[src/rtl/ws2812_ram_reader.sv]
// ws2812_ram_reader
// Fabric-side reader for the HPS-shared 8-bit on-chip RAM. Fetches
// NUM_LEDS x 3 bytes per frame in G, R, B order, serialises them MSB first
// as a WS2812 single-wire bitstream on led_dout, then holds the line low
// for the latch time and pulses frame_done.
// Optional feature: define WS_BRIGHTNESS_EN to add a brightness[7:0] input
// that scales every fetched byte by (brightness+1)/256, sampled per frame.
module ws2812_ram_reader #(
  parameter int NUM_LEDS  = 60,
  parameter int BASE_ADDR = 0,
  parameter int ADDR_W    = 13,
  parameter int RD_LAT    = 1,
  parameter int T0H_CYC   = 40,
  parameter int T1H_CYC   = 80,
  parameter int BIT_CYC   = 125,
  parameter int LATCH_CYC = 6000
) (
  input  logic              clk_clk,
  input  logic              rst_reset,
  input  logic              start,
`ifdef WS_BRIGHTNESS_EN
  input  logic [7:0]        brightness,
`endif
  output logic [ADDR_W-1:0] ram_address,
  output logic              ram_chipselect,
  output logic              ram_clken,
  output logic              ram_write,
  output logic [7:0]        ram_writedata,
  input  logic [7:0]        ram_readdata,
  output logic              led_dout,
  output logic              busy,
  output logic              frame_done
);

  localparam int NBYTES = 3 * NUM_LEDS;
  localparam int TW     = $clog2(BIT_CYC);
  localparam int LW     = $clog2(LATCH_CYC);
  localparam int BW     = $clog2(NBYTES);

  localparam logic [TW-1:0] T_LAST    = TW'(BIT_CYC - 1);
  localparam logic [TW-1:0] T0H_LAST  = TW'(T0H_CYC - 1);
  localparam logic [TW-1:0] T1H_LAST  = TW'(T1H_CYC - 1);
  localparam logic [LW-1:0] L_LAST    = LW'(LATCH_CYC - 1);
  localparam logic [LW-1:0] L_DONE    = LW'(LATCH_CYC - 2);
  localparam logic [BW-1:0] BYTE_LAST = BW'(NBYTES - 1);

  // Elaboration-time parameter sanity checks
  if (NUM_LEDS < 1) begin : g_bad_num_leds
    $error("ws2812_ram_reader: NUM_LEDS must be >= 1");
  end
  if (RD_LAT < 1 || RD_LAT > 2) begin : g_bad_rd_lat
    $error("ws2812_ram_reader: RD_LAT must be 1 or 2");
  end
  if (longint'(BASE_ADDR) + 3 * longint'(NUM_LEDS) - 1 >= (longint'(1) << ADDR_W)) begin : g_bad_addr
    $error("ws2812_ram_reader: frame does not fit in the RAM address space");
  end
  if (T0H_CYC < 1 || T1H_CYC <= T0H_CYC || BIT_CYC <= T1H_CYC) begin : g_bad_timing
    $error("ws2812_ram_reader: need 0 < T0H_CYC < T1H_CYC < BIT_CYC");
  end
  if (LATCH_CYC < 2) begin : g_bad_latch
    $error("ws2812_ram_reader: LATCH_CYC must be >= 2");
  end

  typedef enum logic [2:0] {
    IDLE,
    FETCH,
    WAIT,
    SHIFT,
    LATCH
  } state_t;

  state_t             state;
  logic               rd_strobe;
  logic [RD_LAT-1:0]  rd_pipe;
  logic               rd_valid;
  logic [ADDR_W-1:0]  nxt_base;
  logic [1:0]         nxt_pos;
  logic [7:0]         sreg;
  logic [7:0]         pf;
  logic [7:0]         cap_byte;
  logic [2:0]         bidx;
  logic [TW-1:0]      tcnt;
  logic [LW-1:0]      lcnt;
  logic [BW-1:0]      byte_cnt;
`ifdef WS_BRIGHTNESS_EN
  logic [7:0]         br_q;
`endif

  assign ram_chipselect = rd_strobe;
  assign ram_clken      = rd_strobe;
  assign ram_write      = 1'b0;
  assign ram_writedata  = '0;
  assign rd_valid       = rd_pipe[RD_LAT-1];

  // Byte offset within an LED for read slot 0/1/2: G(+1), R(+0), B(+2)
  function automatic logic [ADDR_W-1:0] pos_off(input logic [1:0] pos);
    case (pos)
      2'd0:    return ADDR_W'(1);
      2'd1:    return '0;
      default: return ADDR_W'(2);
    endcase
  endfunction

  // Track each issued read through the RAM latency to mark its data cycle
  always_ff @(posedge clk_clk) begin
    if (rst_reset) begin
      rd_pipe <= '0;
    end else begin
      rd_pipe[0] <= rd_strobe;
      for (int unsigned i = 1; i < RD_LAT; i++) begin
        rd_pipe[i] <= rd_pipe[i-1];
      end
    end
  end

  // Returned RAM byte, optionally brightness-scaled, ready to be captured
  always_comb begin
    cap_byte = ram_readdata;
`ifdef WS_BRIGHTNESS_EN
    cap_byte = 8'((16'(ram_readdata) * (16'(br_q) + 16'd1)) >> 8);
`endif
  end

  // Frame sequencer: fetch, bit timing, prefetch, latch and status outputs
  always_ff @(posedge clk_clk) begin
    if (rst_reset) begin
      state       <= IDLE;
      rd_strobe   <= 1'b0;
      ram_address <= '0;
      nxt_base    <= '0;
      nxt_pos     <= '0;
      sreg        <= '0;
      pf          <= '0;
      bidx        <= '0;
      tcnt        <= '0;
      lcnt        <= '0;
      byte_cnt    <= '0;
      led_dout    <= 1'b0;
      busy        <= 1'b0;
      frame_done  <= 1'b0;
`ifdef WS_BRIGHTNESS_EN
      br_q        <= '0;
`endif
    end else begin
      rd_strobe  <= 1'b0;
      frame_done <= 1'b0;
      case (state)
        IDLE: begin
          led_dout <= 1'b0;
          if (start) begin
            state       <= FETCH;
            busy        <= 1'b1;
            rd_strobe   <= 1'b1;
            ram_address <= ADDR_W'(BASE_ADDR + 1);
            nxt_base    <= ADDR_W'(BASE_ADDR);
            nxt_pos     <= 2'd1;
            byte_cnt    <= '0;
`ifdef WS_BRIGHTNESS_EN
            br_q        <= brightness;
`endif
          end
        end

        FETCH: begin
          state <= WAIT;
        end

        WAIT: begin
          if (rd_valid) begin
            sreg     <= cap_byte;
            bidx     <= 3'd7;
            tcnt     <= '0;
            led_dout <= 1'b1;
            state    <= SHIFT;
          end
        end

        SHIFT: begin
          if (rd_valid) begin
            pf <= cap_byte;
          end
          if (tcnt == T_LAST) begin
            tcnt <= '0;
            if (bidx == 3'd0) begin
              if (byte_cnt == BYTE_LAST) begin
                state    <= LATCH;
                lcnt     <= '0;
                led_dout <= 1'b0;
              end else begin
                sreg     <= pf;
                bidx     <= 3'd7;
                byte_cnt <= byte_cnt + 1'b1;
                led_dout <= 1'b1;
              end
            end else begin
              sreg     <= {sreg[6:0], 1'b0};
              bidx     <= bidx - 3'd1;
              led_dout <= 1'b1;
              // Strobe lands on the first cycle of bit 0 of the current byte
              if (bidx == 3'd1 && byte_cnt != BYTE_LAST) begin
                rd_strobe   <= 1'b1;
                ram_address <= nxt_base + pos_off(nxt_pos);
                if (nxt_pos == 2'd2) begin
                  nxt_pos  <= 2'd0;
                  nxt_base <= nxt_base + ADDR_W'(3);
                end else begin
                  nxt_pos <= nxt_pos + 2'd1;
                end
              end
            end
          end else begin
            tcnt     <= tcnt + 1'b1;
            led_dout <= (tcnt < (sreg[7] ? T1H_LAST : T0H_LAST));
          end
        end

        LATCH: begin
          lcnt     <= lcnt + 1'b1;
          led_dout <= 1'b0;
          if (lcnt == L_DONE) begin
            frame_done <= 1'b1;
          end
          if (lcnt == L_LAST) begin
            busy  <= 1'b0;
            state <= IDLE;
          end
        end

        default: begin
          state <= IDLE;
        end
      endcase
    end
  end

endmodule

[config.mk]
export PLATFORM = asap7
export DESIGN_NAME = ws2812_ram_reader
export DESIGN_NICKNAME = d
export VERILOG_FILES = /design/src/rtl/ws2812_ram_reader.sv
export SDC_FILE = /design/constraint.sdc
export NUM_CORES = 1
export LEC_CHECK = 0
export BUFFER_PORTS_ARGS = -buffer_cell BUFx2_ASAP7_75t_R
export CAP_MARGIN = 20
export CELL_PAD_IN_SITES_DETAIL_PLACEMENT = 0
export CELL_PAD_IN_SITES_GLOBAL_PLACEMENT = 2
export CORE_MARGIN = 1.5
export CORE_UTILIZATION = 40
export CORNER = WC
export DETAILED_ROUTE_END_ITERATION = 10
export PLACE_DENSITY_LB_ADDON = 0.1
export SLEW_MARGIN = 20
export SYNTH_ARGS = -nofsm -noshare
export SYNTH_HDL_FRONTEND = slang
export SYNTH_SLANG_ARGS = --single-unit
[constraint.sdc]
# times in ps, capacitances in fF
create_clock -name clk_clk -period 572 [get_ports clk_clk]
set_input_delay 114.4 -clock clk_clk [delete_from_list [all_inputs] [get_ports clk_clk]]
set_output_delay 114.4 -clock clk_clk [all_outputs]
set_load 1 [all_outputs]
==> run_results.csv, run 1 <==
group,metric,value,unit
outcome,status,"completed",
global_route,grt_util_all_layers,6.10,%
placed_design,dpl.hpwl,919,um
power_and_ir_drop,power_density,5300,mW/mm2
worst_setup_path,required,645,ps
sta,hold_viol,0,
cts,post_cts_resized,0,
layout,nFillCells,842,
sta,relSlewSlack,37.7,%
placed_design,dp_worst_setup_slack,52.8,ps
routing,ant_nets,0,
logic_synthesis,ys_ff_latch,83,
layout,stdcell_count,641,
routing,num_vias,4457,
cts,hold_buffers,0,
layout,stdcell_area,69.5,um2
cts,cts_setup_buffers,0,
logic_synthesis,syn-cell-area,68.0,um2
sta,tightest_slew,199,ps
floorplanning,io_pins,38,
cts,cts.sinks,83,
sta,hold_ws,65.6,ps
placed_design,place_inst,625,
cts,clk_latency,95,ps
worst_setup_path,worstPathArrival,599,ps
global_route,grt_pass1_vias,4120,
sta,layout_setup_ws,45.5,ps
worst_setup_path,worst-path-max-fanout,7,
layout,postLayoutCoreUtil,42.1,%
cts,cts_root_buf,"BUFx4",
floorplanning,initial_core_util,41.2,%
power_and_ir_drop,ir_worst_vdd,0.00148,V
routing,postRouteWirelength,1270,um
sta,fin_skew,6.91,ps
floorplanning,fp.dieArea,257,um2
worst_setup_path,worstSetupEndpointType,"register",
floorplanning,row_count,47,
placed_design,place.gp.congestion,0.519,
logic_synthesis,syn_inst,555,
global_route,grt_max_degree,31,
power_and_ir_drop,p_leak,902,nW
sta,rsz0062_at_grt,"false",
cts,cts_tree,"done",
logic_synthesis,synth_area_per_cell,0.122,um2
routing,wl_per_cell,1.99,um
routing,first_pass_iters,4,
worst_setup_path,worstSetupPathType,"register to register",
cts,cts_max_path_buffers,2,
cts,numCtsBuffers,9,
sta,post-route-min-period,527,ps
global_route,grt_first_pass_wirelength,2060,um
sta,fmax,1.90,GHz
floorplanning,coreArea,165,um2
logic_synthesis,yosysWarnings,1,
sta,setup_viol,0,
placed_design,post_dp_cell_area,67.9,um2
power_and_ir_drop,design_power_total,368,uW
floorplanning,die_h,16.0,um
cts,clk_pin_slew_worst_paths,40,ps
placed_design,io_buffers,28,
layout,area_delta_synth_final,2.23,%
sta,drv_slew,0,
logic_synthesis,ys_types,36,
sta,finalSetupTns,0,ps
global_route,grt-ovfl-total,0,
worst_setup_path,crit_path_start_kind,"register",
routing,vias_per_cell,6.95,
floorplanning,die_width,16.0,um
layout,finalNetCount,553,
logic_synthesis,synth-seq-area-share,35.6,%
cts,h-tree-depth,3,
hold_path,hold_class,"primary input to register",
routing,drc_errors,0,
layout,diodes,0,
sta,finalCritPeriodShare,92.0,%
routing,drt-initial-drc-count,84,
job,drv_cap,0,
layout,layout-drive-gt1-share,32.9,%
registers in the layout (all words and copies together), names as in the netlist:
name	cells
bidx	3
busy	1
byte_cnt	8
frame_done	1
lcnt	13
led_dout	1
nxt_base	13
nxt_pos	2
pf	8
ram_address	13
ram_chipselect	1
rd_pipe	1
sreg	8
state	3
tcnt	7
cells in the mapped netlist:
cell      count  share of area (%)
OR4x1        14                2.1
NOR2x1       14                1.8
XOR2x2        7                1.7
BUFx3         7               0.90
BUFx4f        1               0.17
OR5x1         5               0.86
OA31x2        2               0.64
AND2x2       29                3.7
DFFHQNx1     83                 36
AND5x1        4               0.69
AOI211x1      3               0.77
AO32x1       10                1.7
TIELOx1       1              0.064
AO21x1       22                2.8
NAND2x1      44                5.7
OR3x1        35                4.5
BUFx2        54                5.8
XNOR2x2       4               0.94
AND3x1       21                2.7
OA21x2       15                2.3
OR5x2         1               0.19
AND4x1        2               0.30
OAI21x1      24                4.1
NAND3x1       1               0.24
NOR3x1        1               0.24
XNOR2x1       1               0.26
AO22x1        2               0.39
BUFx6f       12                2.6
OR2x4         1               0.17
AOI21x1      11                1.9
AO221x1       2               0.43
OR4x2         5               0.86
INVx1        60                3.9
OA211x2      40                6.9
OR2x2        16                2.1
AND4x2        1               0.17
layer usage:
metal	global-route usage, %	wire, um
M2	14.8	588
M6	0	0
M4	1.90	81
M3	11.5	581
M5	1.48	22
M7	0	0
where the power goes:
| group | total, mW | internal (mW) | switching, mW |
|---|---|---|---|
| Clock | 0.0825 | 0.0351 | 0.0474 |
| Combinational | 0.121 | 0.0521 | 0.0678 |
| Sequential | 0.165 | 0.155 | 0.0104 |
worst max-delay path: stages (launching register included):
cell and delay, ps:
DFFHQNx1 105, OR4x1 69, OR5x1 90, AO21x1 62
OR4x1 78, OR5x1 83, OAI21x1 16
final cells by class:
type	instances	area (um2)	share of cell area, %
timing repair buffer	42	3.19	4.60
clock inverter	3	0.248	0.357
inverter	60	2.64	3.80
sequential	83	24.2	34.8
tie	9	0.394	0.567
tap	94	2.74	3.94
multi-input combinational	337	34.7	49.9
clock buffer	13	1.39	1.99
final timing paths:
check	startpoint	endpoint	slack, ps	depth (start not counted)
worst min-delay path	ram_readdata[1]	pf[1]$_SDFFE_PP0P_	66	2
worst max-delay path	tcnt[4]$_SDFFE_PP0P_	lcnt[12]$_SDFFE_PP0P_	45	6
worst max register to register	tcnt[4]$_SDFFE_PP0P_	lcnt[12]$_SDFFE_PP0P_	45	6
worst min register to register	ram_chipselect$_SDFF_PP0_	rd_pipe$_SDFF_PP0_	83	1
cells in the final DEF, fill, tap and decap left out, types with 7 or more instances in the layout:
| cell type | instances |
|---|---|
| BUFx4 | 9 |
| AOI21x1 | 11 |
| OR4x1 | 14 |
| OR3x1 | 35 |
| AND2x2 | 29 |
| NOR2x1 | 14 |
| OA211x2 | 40 |
| AND3x1 | 21 |
| OA21x2 | 15 |
| AO21x1 | 22 |
| TIELOx1 | 9 |
| OR2x2 | 16 |
| INVx1 | 59 |
| AO32x1 | 10 |
| BUFx2 | 41 |
| XOR2x2 | 7 |
| NAND2x1 | 44 |
| DFFHQNx1 | 83 |
| OAI21x1 | 24 |
kinds of logic (layout without fill, tap and decap cells):
logic type,Yosys count,count (layout),synth area share [%]
and+or+nand+nor,194,194,26.3
other,1,9,0.0644
xor gates and xnor gates,12,12,2.85
DFF,83,83,35.6
buffers and inverters,134,118,13.3
AOI/OAI and AO/OA,131,131,21.9
(Power assumes the default switching activity.)
==> inputs of run 2 (changes only) <==
--- a/config.mk
+++ b/config.mk
@@ -10,7 +10,7 @@
 export CELL_PAD_IN_SITES_DETAIL_PLACEMENT = 0
 export CELL_PAD_IN_SITES_GLOBAL_PLACEMENT = 2
 export CORE_MARGIN = 1.5
-export CORE_UTILIZATION = 40
+export CORE_UTILIZATION = 36
 export CORNER = WC
 export DETAILED_ROUTE_END_ITERATION = 10
 export PLACE_DENSITY_LB_ADDON = 0.1
==> constraint.sdc (replaced) <==
# times in ps, capacitances in fF
create_clock -name clk_clk -period 450 [get_ports clk_clk]
set_input_delay 90 -clock clk_clk [delete_from_list [all_inputs] [get_ports clk_clk]]
set_output_delay 90 -clock clk_clk [all_outputs]
set_load 1 [all_outputs]
==> run 2 against run 1 <==
The run now ends with negative setup slack unresolved; sequential power increased by 26%; cell count increased by 14%; sequential cell count unchanged; clock skew increased by 0.15 ps; power increased by 40%; die area increased by 9.0%; clock power increased by 21%; combinational power increased by 73%; highest routed layer unchanged.
==> run_results.csv, run 2 (same netlist as run 1, synthesis figures left out) <==
group,metric,value,unit
routing,first_pass_iters,3,
worst_setup_path,r2r_start,"tcnt[6]$_SDFFE_PP0P_",
routing,postRouteWirelength,1400,um
floorplanning,row_count,50,
cts,cts_root_buf,"BUFx4",
cts,hold_buffers,0,
power_and_ir_drop,seqPwrFrac,40.1,%
worst_setup_path,worstRegToRegCells,6,
power_and_ir_drop,p_sw_share,33.4,%
worst_setup_path,reg2reg_slack,-20,ps
cts,numCtsBuffers,9,
global_route,grt_pass1_vias,4511,
sta,fmax,2.13,GHz
cts,h-tree-depth,3,
routing,wl_m3,651,um
sta,fin_skew,7.05,ps
sta,finalSetupTns,-229,ps
routing,drc_errors,0,
worst_setup_path,crit_path_start_kind,"register",
worst_setup_path,startpoint,"tcnt[6]$_SDFFE_PP0P_",
floorplanning,die_h,16.7,um
cts,cts_tree,"done",
layout,mostFrequentLayoutCell,"BUFx2",
layout,finalNetCount,635,
sta,layout_setup_ws,-19.6,ps
power_and_ir_drop,internal_power,343,uW
power_and_ir_drop,power_frac_clock,19.4,%
worst_setup_path,worst-path-max-fanout,5,
job,drv_cap,0,
routing,wl_m4,79,um
sta,setup_viol,31,
outcome,status,"finished, violations left",
worst_setup_path,endpoint,"lcnt[12]$_SDFFE_PP0P_",
power_and_ir_drop,p_leak,1080,nW
layout,reg_top3,"lcnt: 13 flops, nxt_base: 13 flops, ram_address: 13 flops",
global_route,grt_first_pass_wirelength,2230,um
placed_design,post_dp_cell_area,73.5,um2
worst_setup_path,worstSetupEndpointType,"register",
routing,wl_m2,640,um
layout,stdcell_area,77.2,um2
placed_design,place.gp.congestion,0.528,
routing,ant_nets,0,
routing,num_vias,4820,
outcome,violations,"negative setup slack",
layout,layout-drive-gt1-share,42.8,%
global_route,grt-ovfl-total,0,
routing,drt-initial-drc-count,99,
placed_design,dp_worst_setup_slack,-20.9,ps
floorplanning,die_width,16.7,um
worst_setup_path,rr_endpoint,"lcnt[12]$_SDFFE_PP0P_",
sta,relSlewSlack,54.9,%
global_route,grt_max_degree,20,
power_and_ir_drop,switchingPower,173,uW
layout,stdcell_count,729,
sta,hold_ws,40.5,ps
worst_setup_path,worstPathArrival,543,ps
placed_design,place_inst,699,
cts,clk_latency,96,ps
floorplanning,fp.dieArea,280,um2
sta,post-route-min-period,470,ps
power_and_ir_drop,ir_worst_vdd,0.00182,V
sta,hold_viol,0,
sta,rsz0062_at_grt,"true",
cts,cts.sinks,83,
layout,nFillCells,992,
cts,clk_pin_slew_worst_paths,40,ps
sta,finalCritPeriodShare,104,%
layout,diodes,0,
power_and_ir_drop,design_power_total,517,uW
routing,vias_per_cell,6.61,
power_and_ir_drop,power_density,6700,mW/mm2
layout,postLayoutCoreUtil,41.7,%
placed_design,io_buffers,28,
layout,area_delta_synth_final,13.6,%
floorplanning,initial_core_util,36.7,%
layout,final_cell_mix,"93 x BUFx2, 83 x DFFHQNx1, 58 x INVx1, 43 x NAND2x1, 40 x OA211x2",
global_route,grt_util_all_layers,6.12,%
cts,cts_max_path_buffers,2,
worst_setup_path,required,523,ps
floorplanning,coreArea,185,um2
placed_design,dpl.hpwl,998,um
sta,tightest_slew,144,ps
worst_setup_path,worstSetupPathType,"register to register",
sta,drv_slew,0,
power_and_ir_drop,combPwrFrac,40.4,%
routing,wl_per_cell,1.92,um
hold_path,hold_class,"primary input to register",
floorplanning,io_pins,38,
run 2: changes by cell type in the layout (fill, tap and decap cells not counted), sizes merged:
| cell | change |
|---|---|
| BUF | +81 |
| AND4 | +1 |
run 2: final cells by class:
class,instances,area [um2],share of cell area (%)
clock buffers,13,1.30,1.68
clock inverters,3,0.262,0.340
inverters,60,2.68,3.48
multi-input cells,338,35.3,45.7
flip-flops and latches,83,24.2,31.4
well taps,100,2.92,3.78
tie cells,9,0.394,0.510
repair buffers,123,10.1,13.1
run 2: layer usage:
layer,part of all wire [%],global-route usage [%],up-vias
M1,-,-,1998
M2,46,14.8,2640
M5,1.9,1.55,0
M3,47,11.6,157
M6,0,0,0
M4,5.7,1.81,25
M7,0,0,-
run 2: worst min path at each step:
stage	startpoint	end	slack, ps	depth (start not counted)
6_report	ram_readdata[6]	pf[6]$_SDFFE_PP0P_	40	2
4_1_cts	ram_readdata[6]	pf[6]$_SDFFE_PP0P_	37	2
2_1_floorplan	ram_chipselect$_SDFF_PP0_	rd_pipe$_SDFF_PP0_	78	1
3_5_place_dp	ram_chipselect$_SDFF_PP0_	rd_pipe$_SDFF_PP0_	80	1
5_1_grt	ram_readdata[6]	pf[6]$_SDFFE_PP0P_	31	2
3_3_place_gp	ram_chipselect$_SDFF_PP0_	rd_pipe$_SDFF_PP0_	79	1
run 2: worst max-delay path: stages, from the launching register on:
cell	delay, ps
DFFHQNx1	85
OR4x1	69
OR5x1	79
AO21x2	55
OR4x1	69
OR5x1	75
OAI21x1	16
run 2: power groups by stage:
stage	clock network (mW)	registers, mW	logic [mW]
finish	0.100	0.208	0.209
global route	0.109	0.208	0.221
CTS	0.103	0.207	0.204
detailed placement	0	0.215	0.189
global placement	0	0.215	0.189
floorplan	0	0.213	0.165
run 2: what timing repair did:
| action | 4_1_cts | 5_1_grt |
|---|---|---|
| setup buffers | 10 | 4 |
| cloned | 1 | 0 |
| setup endpoints to repair | 44 | 52 |
| pin swaps | 22 | 16 |
| resized for setup | 21 | 11 |
==> inputs of run 3 (changes only) <==
--- a/config.mk
+++ b/config.mk
@@ -5,14 +5,14 @@
 export SDC_FILE = /design/constraint.sdc
 export NUM_CORES = 1
 export LEC_CHECK = 0
-export BUFFER_PORTS_ARGS = -buffer_cell BUFx2_ASAP7_75t_R
 export CAP_MARGIN = 20
 export CELL_PAD_IN_SITES_DETAIL_PLACEMENT = 0
 export CELL_PAD_IN_SITES_GLOBAL_PLACEMENT = 2
 export CORE_MARGIN = 1.5
-export CORE_UTILIZATION = 36
+export CORE_UTILIZATION = 37
 export CORNER = WC
 export DETAILED_ROUTE_END_ITERATION = 10
+export DONT_BUFFER_PORTS = 1
 export PLACE_DENSITY_LB_ADDON = 0.1
 export SLEW_MARGIN = 20
 export SYNTH_ARGS = -nofsm -noshare
==> run 3 against run 2 <==
The run still ends with negative setup slack unresolved; global-route usage decreased by 0.19 points; fmax down 1.4%; clock skew decreased by 0.42 ps; worst setup slack lost 6.5 ps; sequential power is essentially flat; combinational power down 4%; routed wire length rose by 0.50%; sequential cell count unchanged; sequential share of layout area grew 0.55 points; final area fell by 1.7%; hold slack worse by 32 ps; critical path type unchanged.
==> run_results.csv, run 3 (same netlist as run 1, synthesis figures left out) <==
group,metric,value,unit
cts,clk_pin_slew_worst_paths,40,ps
routing,num_vias,4718,
sta,hold_ws,8.78,ps
worst_setup_path,worst-path-max-fanout,4,
job,drv_cap,0,
placed_design,place.gp.congestion,0.548,
layout,final_cell_mix,"83 x DFFHQNx1, 73 x BUFx2, 58 x INVx1, 43 x NAND2x1, 40 x OA211x2",
sta,tightest_slew,139,ps
routing,postRouteWirelength,1410,um
sta,post-route-min-period,476,ps
power_and_ir_drop,power_frac_clock,21.1,%
sta,rsz0062_at_grt,"true",
power_and_ir_drop,p_leak,1040,nW
cts,cts_root_buf,"BUFx4",
outcome,violations,"negative setup slack",
global_route,m2_usage,14.0,%
routing,vias_per_cell,6.70,
worst_setup_path,worstSetupPathType,"register to register",
layout,layout-drive-gt1-share,40.9,%
cts,cts_tree,"done",
global_route,grt-ovfl-total,0,
power_and_ir_drop,combPwrFrac,38.9,%
layout,area_delta_synth_final,11.6,%
worst_setup_path,crit_path_start_kind,"register",
floorplanning,row_count,49,
power_and_ir_drop,power_density,6800,mW/mm2
global_route,grt_util_all_layers,5.93,%
layout,mostFrequentLayoutCell,"DFFHQNx1",
power_and_ir_drop,internal_power,346,uW
placed_design,io_buffers,0,
power_and_ir_drop,seqPwrFrac,40.0,%
worst_setup_path,worstSetupEndpointType,"register",
sta,finalCritPeriodShare,106,%
global_route,gr-usage-m3,11.5,%
worst_setup_path,required,521,ps
cts,cts_max_path_buffers,2,
global_route,grt_pass1_vias,4311,
power_and_ir_drop,switchingPower,170,uW
sta,fmax,2.10,GHz
sta,hold_viol,0,
layout,reg_top3,"lcnt: 13 flops, nxt_base: 13 flops, ram_address: 13 flops",
cts,numCtsBuffers,9,
sta,fin_skew,6.64,ps
outcome,status,"finished, violations left",
layout,postLayoutCoreUtil,42.5,%
floorplanning,coreArea,179,um2
worst_setup_path,reg2reg_slack,-26,ps
global_route,grt_max_degree,18,
sta,relSlewSlack,56.7,%
layout,diodes,0,
sta,drv_slew,0,
layout,nFillCells,966,
routing,drt-initial-drc-count,170,
routing,first_pass_iters,4,
power_and_ir_drop,p_sw_share,32.8,%
power_and_ir_drop,ir_worst_vdd,0.00166,V
routing,wl_per_cell,2.00,um
global_route,grt.busiest_layer,"M2",
routing,drc_errors,0,
floorplanning,die_width,16.6,um
cts,h-tree-depth,3,
cts,clk_latency,94,ps
layout,finalNetCount,612,
floorplanning,die_h,16.6,um
placed_design,dpl.hpwl,988,um
routing,ant_nets,0,
floorplanning,initial_core_util,38.1,%
cts,cts.sinks,83,
worst_setup_path,worstPathArrival,547,ps
sta,layout_setup_ws,-26.1,ps
global_route,grt_first_pass_wirelength,2150,um
sta,setup_viol,29,
floorplanning,io_pins,38,
floorplanning,fp.dieArea,274,um2
global_route,grt_use_m4,1.57,%
sta,finalSetupTns,-329,ps
hold_path,hold_class,"primary input to register",
## run 3: cell count changes in the layout (fill, tap and decap cells not counted), sizes merged
cell and delta:
BUF -24, OA21 +1
## run 3: layer usage
| layer | part of all wire (%) | wire length [um] | up-vias |
|---|---|---|---|
| M6 | 0 | 0 | 0 |
| M3 | 48 | 669 | 147 |
| M4 | 5.2 | 73 | 31 |
| M1 | - | - | 1954 |
| M7 | 0 | 0 | - |
| M5 | 2.3 | 32 | 0 |
| M2 | 45 | 629 | 2586 |
## run 3: power groups by stage
stage / clock network (mW) / registers, mW / logic, mW
floorplan: 0 / 0.213 / 0.165
global placement: 0 / 0.214 / 0.182
detailed placement: 0 / 0.214 / 0.182
CTS: 0.112 / 0.207 / 0.194
global route: 0.118 / 0.207 / 0.213
finish: 0.109 / 0.206 / 0.201
## run 3: per-stage QoR
stage / worst slack [ps] / std cells / power (mW) / area (um2)
global placement: -18.7 / 669 / 0.396 / 71.4
floorplan: -51.6 / 563 / 0.378 / 68.9
CTS: -25.1 / 697 / 0.513 / 74.4
global route: -37.0 / 704 / 0.538 / 75.9
detailed placement: -27.6 / 669 / 0.396 / 71.4
finish: -26.1 / 704 / 0.516 / 75.9
## run 3: timing repair
item / CTS / global route
gates cloned: 1 / 1
pin swaps: 21 / 22
resized for setup: 8 / 20
setup buffers: 9 / 5
endpoints found under the hold margin: 13 / 1
hold buffers: 2 / 1
endpoints found under the setup margin: 53 / 56
## run 3: final timing paths
kind                         endpoint  cells past startpoint                 startpoint
max             lcnt[12]$_SDFFE_PP0P_                      6       tcnt[6]$_SDFFE_PP0P_
min reg2reg        rd_pipe$_SDFF_PP0_                      1  ram_chipselect$_SDFF_PP0_
max reg2reg     lcnt[12]$_SDFFE_PP0P_                      6       tcnt[6]$_SDFFE_PP0P_
min          nxt_base[1]$_SDFFE_PP0P_                      2                  rst_reset
## run 3: final cells by class
type | count | area (um2) | area share (%)
timing repair buffer | 99 | 8.31 | 11.0
multi-input combinational | 339 | 35.7 | 47.1
clock inverter | 3 | 0.219 | 0.288
tap | 98 | 2.86 | 3.77
inverter | 60 | 2.65 | 3.50
sequential | 83 | 24.2 | 31.9
tie | 9 | 0.394 | 0.519
clock buffer | 13 | 1.52 | 2.00
## run 3: worst max-delay path: stages (launching register included)
cell	delay, ps
DFFHQNx1	87
OR4x1	67
OR5x1	81
AO21x2	56
OR4x1	73
OR5x1	75
OAI21x1	16
